File: config.mk
export PLATFORM = ihp-sg13g2
export DESIGN_NAME = pwm_capture
export DESIGN_NICKNAME = d
export VERILOG_FILES = /design/src/rtl/pwm_pkg.sv /design/src/rtl/pwm_meas_chan.sv /design/src/rtl/pwm_capture.sv
export SDC_FILE = /design/constraint.sdc
export NUM_CORES = 1
export LEC_CHECK = 0
export ABC_AREA = 1
export BUFFER_PORTS_ARGS = -buffer_cell sg13g2_buf_4
export CORE_ASPECT_RATIO = 0.75
export CORE_UTILIZATION = 50
export DETAILED_ROUTE_END_ITERATION = 6
export PLACE_DENSITY = 0.72
export REMOVE_ABC_BUFFERS = 1
export SYNTH_ARGS = -nofsm -noshare
export SYNTH_HDL_FRONTEND = slang
export SYNTH_SLANG_ARGS = --single-unit
File: constraint.sdc
create_clock -name clk -period 1.6 [get_ports clk]
set_input_delay 0.08 -clock clk [delete_from_list [all_inputs] [get_ports clk]]
set_output_delay 0.08 -clock clk [all_outputs]
set_load 0.005 [all_outputs]
File: src/rtl/pwm_pkg.sv
// Shared types and helpers for the PWM capture block.
//   PERIOD      : clocks per PWM window at the default data width
//   meas_state_e: measurement FSM states
//   drain_state_e: output drain FSM states
//   chan_w()    : channel-index width, never narrower than one bit
package pwm_pkg;

  localparam int DEF_DWIDTH = 8;
  localparam int PERIOD     = 2**DEF_DWIDTH;

  typedef enum logic {M_IDLE, M_MEASURE} meas_state_e;
  typedef enum logic {D_EMPTY, D_SEND}   drain_state_e;

  function automatic int chan_w(input int n);
    return (n > 1) ? $clog2(n) : 1;
  endfunction

endpackage

File: src/rtl/pwm_meas_chan.sv
// One PWM channel's high-time accumulator.
//   clk, rst : clock, synchronous active-high reset
//   clear_i  : zero the accumulator (new window)
//   en_i     : window is open, count this cycle's sample
//   pwm_i    : channel level
//   result_o : saturated count including the current sample
//   sat_o    : current sample brings the count to a full period
module pwm_meas_chan #(
  parameter int DWIDTH = 8
) (
  input  logic              clk,
  input  logic              rst,
  input  logic              clear_i,
  input  logic              en_i,
  input  logic              pwm_i,
  output logic [DWIDTH-1:0] result_o,
  output logic              sat_o
);

  logic [DWIDTH:0] acc_q, acc_d;

  // Result is taken from the next-state value so the hand-off edge
  // includes the final sample of the window.
  always_comb acc_d = acc_q + {{DWIDTH{1'b0}}, en_i & pwm_i};

  assign result_o = acc_d[DWIDTH] ? {DWIDTH{1'b1}} : acc_d[DWIDTH-1:0];
  assign sat_o    = en_i & acc_d[DWIDTH];

  always_ff @(posedge clk) begin
    if (rst)          acc_q <= '0;
    else if (clear_i) acc_q <= '0;
    else              acc_q <= acc_d;
  end

endmodule

File: src/rtl/pwm_capture.sv
// PWM capture: measures STAGE channels' high time over a 2^DWIDTH-clock
// window opened by frame_sync, then streams the words out channel 0 first.
//   clk, rst   : clock, synchronous active-high reset
//   frame_sync : starts (or restarts) a measurement window
//   pwm_in     : channel levels
//   out_data/out_chan/out_valid/out_ready : word stream handshake
//   frame_done : pulse after the last channel is accepted
//   overrun    : sticky, a finished frame was dropped during a drain
//   sat        : sticky per channel, channel high for the whole window
module pwm_capture
  import pwm_pkg::*;
#(
  parameter int DWIDTH = 8,
  parameter int STAGE  = 8
) (
  input  logic                      clk,
  input  logic                      rst,
  input  logic                      frame_sync,
  input  logic [STAGE-1:0]          pwm_in,
  output logic [DWIDTH-1:0]         out_data,
  output logic [chan_w(STAGE)-1:0]  out_chan,
  output logic                      out_valid,
  input  logic                      out_ready,
  output logic                      frame_done,
  output logic                      overrun,
  output logic [STAGE-1:0]          sat
);

  localparam int CW = chan_w(STAGE);

  meas_state_e              mst_q;
  logic [DWIDTH-1:0]        wcnt_q;
  logic                     meas_en, last, handoff;
  logic [STAGE-1:0][DWIDTH-1:0] res;
  logic [STAGE-1:0]         sat_p;

  drain_state_e             dst_q;
  logic [STAGE-1:0][DWIDTH-1:0] buf_q;
  logic [CW-1:0]            chan_q;
  logic                     valid_q, done_q, ovr_q;
  logic [STAGE-1:0]         sat_q;

  assign meas_en = (mst_q == M_MEASURE);
  assign last    = meas_en && (wcnt_q == {DWIDTH{1'b1}});
  assign handoff = last;

  for (genvar gi = 0; gi < STAGE; gi++) begin : g_chan
    pwm_meas_chan #(.DWIDTH(DWIDTH)) u_chan (
      .clk      (clk),
      .rst      (rst),
      .clear_i  (frame_sync),
      .en_i     (meas_en),
      .pwm_i    (pwm_in[gi]),
      .result_o (res[gi]),
      .sat_o    (sat_p[gi])
    );
  end

  // Measurement FSM. frame_sync always wins: it (re)opens the window even
  // on the last cycle, where the completed frame is still handed off.
  always_ff @(posedge clk) begin
    if (rst) begin
      mst_q  <= M_IDLE;
      wcnt_q <= '0;
    end else begin
      case (mst_q)
        M_IDLE: begin
          if (frame_sync) begin
            mst_q  <= M_MEASURE;
            wcnt_q <= '0;
          end
        end
        M_MEASURE: begin
          if (frame_sync) begin
            wcnt_q <= '0;
          end else if (last) begin
            mst_q  <= M_IDLE;
            wcnt_q <= '0;
          end else begin
            wcnt_q <= wcnt_q + 1'b1;
          end
        end
        default: mst_q <= M_IDLE;
      endcase
    end
  end

  // Drain FSM. A hand-off arriving while a frame is still draining (even on
  // its final acceptance cycle) is dropped and flagged.
  always_ff @(posedge clk) begin
    if (rst) begin
      dst_q   <= D_EMPTY;
      buf_q   <= '0;
      chan_q  <= '0;
      valid_q <= 1'b0;
      done_q  <= 1'b0;
      ovr_q   <= 1'b0;
      sat_q   <= '0;
    end else begin
      done_q <= 1'b0;
      sat_q  <= sat_q | sat_p;
      case (dst_q)
        D_EMPTY: begin
          if (handoff) begin
            buf_q   <= res;
            chan_q  <= '0;
            valid_q <= 1'b1;
            dst_q   <= D_SEND;
          end
        end
        D_SEND: begin
          if (handoff) ovr_q <= 1'b1;
          if (valid_q && out_ready) begin
            if (chan_q == CW'(STAGE-1)) begin
              chan_q  <= '0;
              valid_q <= 1'b0;
              done_q  <= 1'b1;
              dst_q   <= D_EMPTY;
            end else begin
              chan_q <= chan_q + 1'b1;
            end
          end
        end
        default: dst_q <= D_EMPTY;
      endcase
    end
  end

  assign out_data   = valid_q ? buf_q[chan_q] : '0;
  assign out_chan   = chan_q;
  assign out_valid  = valid_q;
  assign frame_done = done_q;
  assign overrun    = ovr_q;
  assign sat        = sat_q;

endmodule
### Word-level counts from Yosys, hierarchy flattened

Cells that the tools add are included.
W data, S select, Z words.

* reduce and logical (&&, ||, !) cells: 8
* eq/ne operators: 6
* bitwise operators: 20
* add/subtract/negate cells: 10
* multiplexer cells: 32
* magnitude comparators: 1

Operator list (number)
* $mux W8: 13
* $add A9 B1 Y9: 8
* $bmux W8 S3: 1
* $and A1 B1 Y1: 16
* $pmux W8 S2: 1
* $mux W1: 10
* $mux W3: 3
* $add A8 B1 Y8 const B: 1
* $eq A8 B8 Y1 const B: 1
* $or A8 B8 Y8: 1
* $pmux W1 S2: 3
* $pmux W3 S2: 1
* $reduce_and A2 Y1: 3
* $lt A3 B4 Y1 const B: 1
* $ne A2 B1 Y1 const B: 2
* $ne A2 B2 Y1 const B: 2
* $add A3 B1 Y3 const B: 1
* $eq A3 B3 Y1 const B: 1
* $not A1 Y1: 3
* $reduce_and A3 Y1: 1
* $reduce_or A3 Y1: 1
* $logic_and A1 B1 Y1: 2
* $reduce_or A2 Y1: 1

* bits in registers: 160

### Depth between registers and ports, before layout

Gate-level depths: netlist of the first run.

* depth in word-level cells: 5
* gate-level depth with buffers: 12
* gate-level depth less buffers: 10

### Modules after synthesis

A second synthesis of the first run with hierarchy kept.

* cell total of the unflattened synthesis: 951
* area, all modules: 14803.4 sq um

By module, submodules not included
* pwm_capture: cells each 503, area an instance 7821.6 sq um, times used 1
* pwm_meas_chan: cells each 56, area an instance 872.7 sq um, times used 8

### Worst setup path after synthesis of the first run

No wires, ideal clock.

* kind: register to register
* start: register mst_q (netlist: meas_en)
* end: register buf_q[15] (netlist name)
* path slack: 0.345 ns
* buffers on the path: 2
* arrival time: 1.131 ns
* clock period less this slack: 1.255 ns
* cell stages (with the launch flop): 11
* cells stage by stage: dfrbpq_1 -> buf_8 -> buf_16 -> nand2_2 -> nor3_2 -> nand4_1 -> nor3_2 -> nand2_1 -> nand2_2 -> nand2_2 -> a21oi_1

* cells in the longest elaborated chain, start to end: 3

Ends and longest elaborated chain
* start: declaration: RTL line pwm_capture.sv:31 `meas_state_e mst_q;`
* start signal: assignment: RTL line pwm_capture.sv:63 `mst_q <= M_IDLE;`
* start signal: assignment: RTL line pwm_capture.sv:69 `mst_q <= M_MEASURE;`
* start signal: assignment: RTL line pwm_capture.sv:77 `mst_q <= M_IDLE;`
* $and A1 B1 Y1: RTL line pwm_meas_chan.sv:24 `always_comb acc_d = acc_q + {{DWIDTH{1'b0}}, en_i & pwm_i};`
* $add A9 B1 Y9: RTL line pwm_meas_chan.sv:24
* $mux W8: RTL line pwm_meas_chan.sv:26 `assign result_o = acc_d[DWIDTH] ? {DWIDTH{1'b1}} : acc_d[DWIDTH-1:0];`
* end signal: assignment: RTL line pwm_capture.sv:105 `buf_q <= res;`
* end: declaration: RTL line pwm_capture.sv:38 `logic [STAGE-1:0][DWIDTH-1:0] buf_q;`

Several ways; a longest one is shown, not always the timed one.
A chain may end at the register's enable or synchronous reset.

### Worst setup path in the final report of the first run

* start: register wcnt_q[0]
* end: register buf_q[34] (netlist name)

* cells in the longest elaborated chain, start to end: 3

Ends and longest elaborated chain
* start: declaration: RTL line pwm_capture.sv:32 `logic [DWIDTH-1:0] wcnt_q;`
* start signal: assignment: RTL line pwm_capture.sv:80 `wcnt_q <= wcnt_q + 1'b1;`
* $eq A8 B8 Y1: RTL line pwm_capture.sv:44 `assign last = meas_en && (wcnt_q == {DWIDTH{1'b1}});`
* $logic_and A1 B1 Y1: RTL line pwm_capture.sv:44
* $reduce_and A2 Y1 (no line)

No other way between the ends.

==> results.yml, run 1 <==
run_status:
  status: "finished with violations"
  violations: "fanout limit"
pwr:
  p_int_w: 0.00844
  netSwitchingFraction: 0.147
  seqPwrFrac: 0.550
  ir_worst_vdd_uv: 6720
  comb_power_share: 0.017
  power_density_nw_per_um2: 543
  power.switching_w: 0.00145
  p_leak_nw: 735
  p_clk_frac: 0.433
sta:
  slew_viol_final: 0
  setup_violations: 0
  fin_crit_sh: 0.946
  tightest_slew_ns: 0.233
  finalHoldViolations: 0
  fmax_ghz: 0.661
  slew_headroom: 0.907
  setup_ws_ns: 0.0871
  clock_skew_ns: 0.0112
  rsz0062_at_grt: "true"
  period_minus_slack_ns: 1.51
  drv_fanout: 1
  whs_ns: 0.0137
die:
  die_h_um: 182
  core-area_um2: 28100
  die_width_um: 231
  io_pins: 34
  rows: 38
  die_area_um2: 42200
  tap_cells: 0
  start_util: 0.515
global_routing:
  grt_pass1_wl_um: 41300
  grt_overflow: 0
  antenna_found_initial: 0
  grt_start_max_net_pins: 17
  grt_pass1_vias: 6678
  track_usage: 0.0830
finish:
  drive_above_1_share: 0.142
  final_common_cell: "tiehi"
  antennaDiodeCount: 0
  layout_common_cells: "160 x tiehi, 157 x dfrbpq_1, 106 x a21oi_1"
  utilization: 0.648
  syn2layout_area_growth_pct: 25.9
  finalNonFillerCells: 1186
  final_nets: 1200
worst_setup_path:
  crit_chain: "nand3_1 > nor2b_2 > nand2_2 > nor2_2 > nand2_2 > nor4_2 > buf_8 > buf_2 > buf_2 > o21ai_1 > a21oi_1"
  max_stage_delay_ns: 0.20
  cp_max_fo: 8
  worstPathRequired_ns: 1.84
  criticalPathCategory: "reg2reg"
  cp-end-kind: "register"
  crit_cells: 11
  path_delay_family: "simple AND/OR/NAND/NOR gates"
  path_buf_inv: 3
  arrival_ns: 1.76
  critPathSlowestCell: "dfrbpq_1"
  r2r_cells: 11
  startpoint_type: "register"
detailed_routing:
  drtIter0Drc: 324
  vias_per_cell: 5.34
  finalWirelength_um: 25300
  antenna_left: 0
  wl_per_cell_um: 21.3
  first_pass_iters: 4
  vias: 6330
  drc: 0
logic_synthesis:
  syn_avg_cell_area_um2: 16.4
  netlist_instances: 884
  synth_seq_cells: 160
  syn_area_um2: 14500
  yosysUniqueCellTypes: 31
  ys_seq_area_frac: 0.542
  synth-warning-count: 1
place:
  place_inst: 1121
  dp_hpwl_um: 19300
  gp_routability_congestion: 0.483
  dp_slack_ns: 0.0637
  port_buffers: 33
clocking:
  clock_latency_ns: 0.38
  cts_tree: "built"
  cts.path.max_buffers: 3
  cts_num_sinks: 160
  cts_htree_levels: 5
  path_clk_slew_ns: 0.02
  cts_buffers: 49
  cts-root-buf: "buf_8"
job:
  drv_cap: 0
min_path:
  hold_class: "in2reg"
  holdPathStages: 4
## tightest hold or removal path: stages
cell and delay, ns:
buf_4 0.06, nand2_2 0.04, xnor2_1 0.09, and2_1 0.08
## state kept, by name (all words and copies together) (netlist names)
signal	count
frame_done	1
buf_q	64
wcnt_q	8
overrun	1
out_valid	1
g_chan.u_chan.acc_q	72
sat	8
meas_en	1
out_chan	3
dst_q	1
## area by class of cell
class | count | area [um^2]
sequential | 160 | 7840
inverter | 88 | 486
fill | 1371 | 9900
tie | 160 | 1160
clock buffer | 49 | 1500
multi-input combinational | 587 | 5730
timing repair buffer | 142 | 1500
## path summary, 6_finish.rpt
check	start	to	slack (ns)
setup reg to reg	wcnt_q[0]	buf_q[34]	0.09
hold reg to reg	overrun	overrun	0.29
hold / removal	pwm_in[0]	g_chan[0].u_chan.acc_q[0]	0.01
setup / recovery	wcnt_q[0]	buf_q[34]	0.09
## synthesized netlist by cell type
master      n  area, um^2
buf_1      33         240
a21oi_2     3        43.5
dfrbpq_1  160        7840
nor3_1      9        81.6
nor2b_2     1        12.7
tiehi       1        7.26
xor2_1     16         232
mux2_1      8         145
nand2b_1   10        90.7
nand4_1     8        87.1
a221oi_1    1        14.5
a22oi_1     8        86.8
buf_8       1        23.6
a21oi_1   111        1010
nor2b_1     9        81.6
buf_2       7        63.5
nor2_1     93         675
a21o_1      1        12.7
xnor2_1    40         581
nand2_2    13         142
nand3b_1    2        25.4
and2_1     64         581
buf_16      1        45.4
nor4_2      1        21.8
inv_1      88         479
o21ai_1   100         907
nor2_2      2        21.8
nand2_1    35         254
nor3_2     16         261
buf_4       6        87.1
nand3_1    36         327
## power groups by stage
stage | combinational [W] | clock [W] | sequential (W)
after floorplan | 0.0000809 | 0 | 0.00548
after global placement | 0.000153 | 0 | 0.00548
after detailed placement | 0.000156 | 0 | 0.00548
after CTS | 0.000163 | 0.00432 | 0.00544
final | 0.000172 | 0.00429 | 0.00544
after global routing | 0.000198 | 0.00452 | 0.00543
## repair_timing
action / CTS / global route
endpoints found under the setup margin: 8 / 68
gates cloned: 0 / 0
pin swaps: 0 / 10
setup buffers: 0 / 11
hold endpoints to repair: 8 / 1
gates resized for setup: 6 / 28
hold buffers: 4 / 1
## through the flow
step                instance area [um^2]  power (W)  setup TNS [ns]
finish                             18200    0.00990               0
global route                       18200     0.0102          -0.146
CTS                                18000    0.00992         -0.0101
detailed placement                 16400    0.00564               0
global placement                   16400    0.00563               0
floorplan                          15200    0.00557          -60.79
## routing by layer
metal / GRT usage / share of wire / vias up / routed length (um)
Metal4: 0.00104 / 0.017 / 2 / 433
Metal1: - / - / 3472 / -
Metal5: 0 / 0.00012 / - / 3
Metal3: 0.143 / 0.48 / 92 / 12100
Metal2: 0.193 / 0.50 / 2764 / 12700
## cells by family (layout without fill, tap and decap cells)
logic type / Yosys count / after routing / synth area share
AO/OA/AOI/OAI: 224 / 224 / 0.143
AND/OR/NAND/NOR: 299 / 299 / 0.184
XOR/XNOR: 56 / 56 / 0.0562
multiplexers: 8 / 8 / 0.0100
buffers and inverters: 136 / 279 / 0.0648
other: 1 / 160 / 0.000501
flip-flops: 160 / 160 / 0.542
(Power assumes the default switching activity.)
==> inputs of run 2 (changes only) <==
--- a/config.mk
+++ b/config.mk
@@ -14,4 +14,5 @@
 export REMOVE_ABC_BUFFERS = 1
 export SYNTH_ARGS = -nofsm -noshare
 export SYNTH_HDL_FRONTEND = slang
+export SYNTH_HIERARCHICAL = 1
 export SYNTH_SLANG_ARGS = --single-unit
==> results.yml, run 2 <==
sta:
  setup_ws_ns: 0.0878
  setup_violations: 0
  slew_viol_final: 0
  slew_headroom: 0.886
  rsz0062_at_grt: "true"
  drv_fanout: 1
  tightest_slew_ns: 0.286
  finalHoldViolations: 0
  period_minus_slack_ns: 1.51
  fmax_ghz: 0.661
  clock_skew_ns: 0.0172
  fin_crit_sh: 0.945
detailed_routing:
  wl_per_cell_um: 19.7
  finalWirelength_um: 25300
  antenna_left: 0
  vias_per_cell: 5.19
  drc: 0
  drtIter0Drc: 285
  vias: 6654
  first_pass_iters: 4
pwr:
  seqPwrFrac: 0.547
  power_density_nw_per_um2: 527
  comb_power_share: 0.024
  p_int_w: 0.00848
  p_clk_frac: 0.429
  power.switching_w: 0.00146
  netSwitchingFraction: 0.146
  ir_worst_vdd_uv: 10500
  p_leak_nw: 764
worst_setup_path:
  startpoint_type: "register"
  timing.rr.end: "buf_q[44]"
  crit_start: "meas_en"
  cp_max_fo: 7
  r2r_cells: 12
  endpoint: "buf_q[44]"
  arrival_ns: 1.76
  reg2reg_from: "meas_en"
  worstPathRequired_ns: 1.85
  cp-end-kind: "register"
  criticalPathCategory: "reg2reg"
  rrSetupSlack_ns: 0.09
clocking:
  cts.path.max_buffers: 3
  cts_num_sinks: 160
  cts_htree_levels: 5
  cts_buffers: 49
  cts_tree: "built"
  cts-root-buf: "buf_8"
  path_clk_slew_ns: 0.03
  clock_latency_ns: 0.38
finish:
  seq_area_um2: 7840
  top_register: "g_chan.u_chan/acc_q"
  fillerInstances: 1470
  largest_reg_flops: 72
  syn2layout_area_growth_pct: 27.3
  drive_above_1_share: 0.157
  multi_input_area_um2: 5780
  layout_common_cells: "160 x tiehi, 157 x dfrbpq_1, 126 x inv_1"
  final_common_cell: "tiehi"
  utilization: 0.645
  finalNonFillerCells: 1281
  final_nets: 1295
  largestRegisters: "g_chan.u_chan/acc_q (72), buf_q (64)"
  antennaDiodeCount: 0
global_routing:
  grt_use_metal2: 0.188
  grt_pass1_wl_um: 40300
  track_usage: 0.0798
  grt_start_max_net_pins: 17
  grt_pass1_vias: 6805
  use_metal4: 0.000616
  antenna_found_initial: 0
  grt_overflow: 0
  metal3_usage: 0.136
  busiest_layer: "Metal2"
place:
  place_inst: 1179
  port_buffers: 33
  dp_hpwl_um: 18900
  gp_routability_congestion: 0.477
  dp_slack_ns: -0.116
logic_synthesis:
  ys_seq_area_frac: 0.529
  syn_avg_cell_area_um2: 15.6
  ys_top_cells_by_count: "160 x dfrbpq_1, 128 x inv_1, 113 x nor2_1, 110 x nand2_1, 108 x o21ai_1"
  yosysMostFrequentCell: "dfrbpq_1"
  yosysUniqueCellTypes: 28
  synth-warning-count: 11
  yosys-top-cells-area: "dfrbpq_1 53%, o21ai_1 6.6%, a21oi_1 6.2%"
  synth_top_area_frac: 0.529
  synth_seq_cells: 160
  yosysTopAreaCell: "dfrbpq_1"
  syn_area_um2: 14800
  netlist_instances: 951
  synth_ff_type: "dfrbpq_1"
die:
  core-area_um2: 29200
  die_h_um: 184
  die_area_um2: 43000
  tap_cells: 0
  io_pins: 34
  start_util: 0.507
  die_width_um: 234
  rows: 39
min_path:
  hold_class: "in2reg"
job:
  drv_cap: 0
run_status:
  status: "finished with violations"
  violations: "fanout limit"
==> run 2: cell types whose count changed after synthesis, sizes merged, moves of 8 or more <==
cell	previous run	this run
inv	88	136
and2	64	2
nand3	36	23
a21oi	114	101
xnor2	40	56
nor2	95	121
nor2b	10	19
nand2	48	127
mux2	8	0
xor2	16	0
tiehi	1	9
buf	48	36
o21ai	100	108
==> run 2: per-layer routing <==
metal   vias up  wire length (um)
Metal5        -                 0
Metal4        0               628
Metal3      112             11500
Metal2     2865             13100
Metal1     3677                 -
==> run 2: power groups by stage <==
stage	Sequential, W	Combinational (W)	Clock (W)
floorplan	0.00548	0.000135	0
global placement	0.00548	0.000201	0
detailed placement	0.00548	0.000202	0
CTS	0.00543	0.000221	0.00430
global route	0.00543	0.000269	0.00450
finish	0.00544	0.000239	0.00426
==> run 2: area by class of cell <==
cell class,count,share of cell area
clock buffers,49,0.0798
tie cells,160,0.0616
repair buffers,166,0.0950
multi-input cells,610,0.307
inverters,136,0.0406
flip-flops and latches,160,0.416
==> run 2: worst min-delay path by stage <==
stage,start,to,slack [ns],cells past startpoint
after global routing,rst,sat[6],0.25,3
after global placement,rst,wcnt_q[3],0.28,2
final,rst,sat[6],0.27,3
after floorplan,rst,wcnt_q[3],0.13,1
after CTS,rst,sat[6],0.26,3
after detailed placement,overrun,overrun,0.28,2
==> run 2: through the flow <==
stage	setup TNS [ns]	hold WS (ns)	cell area (um^2)	power, W
after floorplan	-140.90	0.133	15500	0.00562
after global placement	0	0.280	16600	0.00568
after detailed placement	-0.959	0.283	16600	0.00568
after CTS	0	0.260	18400	0.00995
after global routing	-0.485	0.253	18800	0.0102
final	0	0.269	18800	0.00994
==> run 2: cell families after synthesis <==
group | synth area share
other cells | 0.00441
simple gates | 0.195
compound gates | 0.137
buf+inv | 0.0799
flops | 0.529
xor+xnor | 0.0549
==> run 2: what timing repair did <==
| action | 4_1_cts | 5_1_grt |
|---|---|---|
| endpoints found under the setup margin | 45 | 73 |
| gates resized for setup | 7 | 40 |
| setup buffers | 11 | 32 |
| hold buffers | 11 | 0 |
| hold endpoints to repair | 21 | 0 |
| pin swaps | 6 | 44 |
==> run 2: worst max-delay path, cell delays in order (launching register included) <==
cell	delay (ns)
dfrbpq_2	0.23
buf_4	0.13
nand2_2	0.08
nor3_2	0.13
nand4_1	0.11
buf_2	0.12
nor3_2	0.09
nand3_1	0.10
nand2_2	0.06
buf_4	0.10
nand2_1	0.06
o21ai_1	0.13
a21oi_1	0.05
==> inputs of run 3 (changes only) <==
--- a/config.mk
+++ b/config.mk
@@ -8,10 +8,12 @@
 export ABC_AREA = 1
 export BUFFER_PORTS_ARGS = -buffer_cell sg13g2_buf_4
 export CORE_ASPECT_RATIO = 0.75
+export CORE_MARGIN = 20
 export CORE_UTILIZATION = 50
 export DETAILED_ROUTE_END_ITERATION = 6
 export PLACE_DENSITY = 0.72
 export REMOVE_ABC_BUFFERS = 1
+export SETUP_SLACK_MARGIN = 0.4
 export SYNTH_ARGS = -nofsm -noshare
 export SYNTH_HDL_FRONTEND = slang
 export SYNTH_HIERARCHICAL = 1
==> constraint.sdc (replaced) <==
create_clock -name clk -period 1.7 [get_ports clk]
set_input_delay 0.085 -clock clk [delete_from_list [all_inputs] [get_ports clk]]
set_output_delay 0.085 -clock clk [all_outputs]
set_load 0.005 [all_outputs]
==> results.yml, run 3 (synthesis gave the netlist of run 2 again) <==
sta:
  rsz0062_at_grt: "true"
  clock_skew_ns: 0.00874
  tightest_slew_ns: 0.302
  fin_crit_sh: 0.918
  period_minus_slack_ns: 1.56
  drv_fanout: 1
  setup_ws_ns: 0.139
  setup_violations: 0
  fmax_ghz: 0.641
  whs_ns: 0.0860
  slew_viol_final: 0
  tns_ns: 0
  slew_headroom: 0.880
  finalHoldViolations: 0
finish:
  utilization: 0.724
  layout_common_cells: "183 x buf_1, 160 x tiehi, 156 x dfrbpq_1"
  final_common_cell: "buf_1"
  largestRegisters: "g_chan.u_chan/acc_q (72), buf_q (64)"
  final_nets: 1444
  drive_above_1_share: 0.234
  syn2layout_area_growth_pct: 39.2
  fillerInstances: 1262
  largest_reg_flops: 72
  antennaDiodeCount: 0
  top_register: "g_chan.u_chan/acc_q"
detailed_routing:
  finalWirelength_um: 29900
  vias: 7408
  wl_per_cell_um: 20.9
  drtIter0Drc: 402
  first_pass_iters: 5
  antenna_left: 0
  vias_per_cell: 5.18
  drc: 0
worst_setup_path:
  cp_max_fo: 3
  startpoint_type: "register"
  criticalPathCategory: "reg2reg"
  worstPathRequired_ns: 1.91
  cp-end-kind: "register"
  cp_common_cell: "buf_1"
  critPathSlowestCell: "dfrbpq_2"
  max_stage_delay_ns: 0.19
  crit_chain: "buf_1 > buf_1 > buf_1 > buf_1 > buf_1 > buf_1 > buf_1 > buf_1 > buf_1 > buf_1 > buf_1 > buf_1 > buf_1 > buf_1 > buf_1 > buf_1 > nor2_1 > nor3_1"
  arrival_ns: 1.77
clocking:
  cts_tree: "built"
  cts_buffers: 49
  cts_num_sinks: 160
  clock_latency_ns: 0.37
  path_clk_slew_ns: 0.02
  cts-root-buf: "buf_8"
  cts_htree_levels: 5
  cts.path.max_buffers: 3
global_routing:
  grt_pass1_wl_um: 45000
  track_usage: 0.0839
  grt_pass1_vias: 7285
  antenna_found_initial: 0
  busiest_layer: "Metal2"
  grt_overflow: 0
  metal3_usage: 0.140
  grt_start_max_net_pins: 17
  grt_use_metal2: 0.201
  use_metal4: 0.00116
place:
  dp_hpwl_um: 19300
  gp_routability_congestion: 0.488
  port_buffers: 33
  dp_slack_ns: -0.0542
die:
  die_h_um: 189
  rows: 38
  die_area_um2: 45100
  start_util: 0.520
  core-area_um2: 28500
  die_width_um: 239
  tap_cells: 0
  io_pins: 34
pwr:
  power.switching_w: 0.00142
  p_int_w: 0.00800
  p_leak_nw: 649
  p_clk_frac: 0.429
  comb_power_share: 0.028
  power_density_nw_per_um2: 457
  netSwitchingFraction: 0.151
  ir_worst_vdd_uv: 5760
  power.total_w: 0.00943
  seqPwrFrac: 0.543
min_path:
  hold_class: "in2reg"
run_status:
  violations: "fanout limit"
  status: "finished with violations"
job:
  drv_cap: 0
run 3: cell count changes in the layout (fill, tap and decap cells not counted), moves of 8 or more:
cell	previous run	this run
a21oi_2	8	21
nand2_1	105	60
dlygate4sd3_1	11	3
nand2_2	22	67
nor2_1	113	104
buf_2	15	51
a21oi_1	93	80
nor2_2	8	17
buf_1	88	183
buf_8	42	66
run 3: path summary, 6_finish.rpt:
| check | from | to | slack [ns] | cells past startpoint |
|---|---|---|---|---|
| setup / recovery | wcnt_q[0] | wcnt_q[0] | 0.14 | 18 |
| hold / removal | pwm_in[0] | g_chan[0].u_chan/acc_q[0] | 0.09 | 5 |
| setup reg to reg | wcnt_q[0] | wcnt_q[0] | 0.14 | 18 |
| hold reg to reg | buf_q[17] | buf_q[17] | 0.29 | 2 |
run 3: routing by layer:
layer   routed length, um  share of wire
Metal3              13100           0.44
Metal4               1200          0.040
Metal2              15600           0.52
Metal5                 71         0.0024
run 3: power by group through the flow:
stage	registers, W	logic, W	clock network, W
after global placement	0.00516	0.000193	0
final	0.00512	0.000268	0.00404
after floorplan	0.00516	0.000127	0
after global routing	0.00511	0.000297	0.00424
after CTS	0.00512	0.000233	0.00407
after detailed placement	0.00516	0.000193	0
run 3: cell type report:
| class | instances | area [um^2] | area share |
|---|---|---|---|
| Timing Repair Buffer | 315 | 3270 | 0.159 |
| Sequential cell | 160 | 7850 | 0.381 |
| Multi-Input combinational cell | 610 | 6070 | 0.294 |
| Inverter | 136 | 762 | 0.0370 |
| Clock buffer | 49 | 1500 | 0.0730 |
| Tie cell | 160 | 1160 | 0.0563 |
run 3: metrics by stage:
step                      instances  instance area [um^2]
after CTS                      1370                 19800
after floorplan                1066                 15500
final                          1430                 20600
after global routing           1430                 20600
after detailed placement       1169                 16500
after global placement         1169                 16500
run 3: critical path: cells and delay by family (launching register included):
kind | cells | cell delay, ns
and+or+nand+nor | 2 | 0.17
DFF | 1 | 0.19
buffers and inverters | 16 | 1.05
run 3: timing repair:
item	in CTS	in global routing
setup buffers	149	60
resized for setup	132	73
endpoints found under the hold margin	9	0
setup endpoints to repair	100	124
pin swaps	113	86
hold buffers	3	0
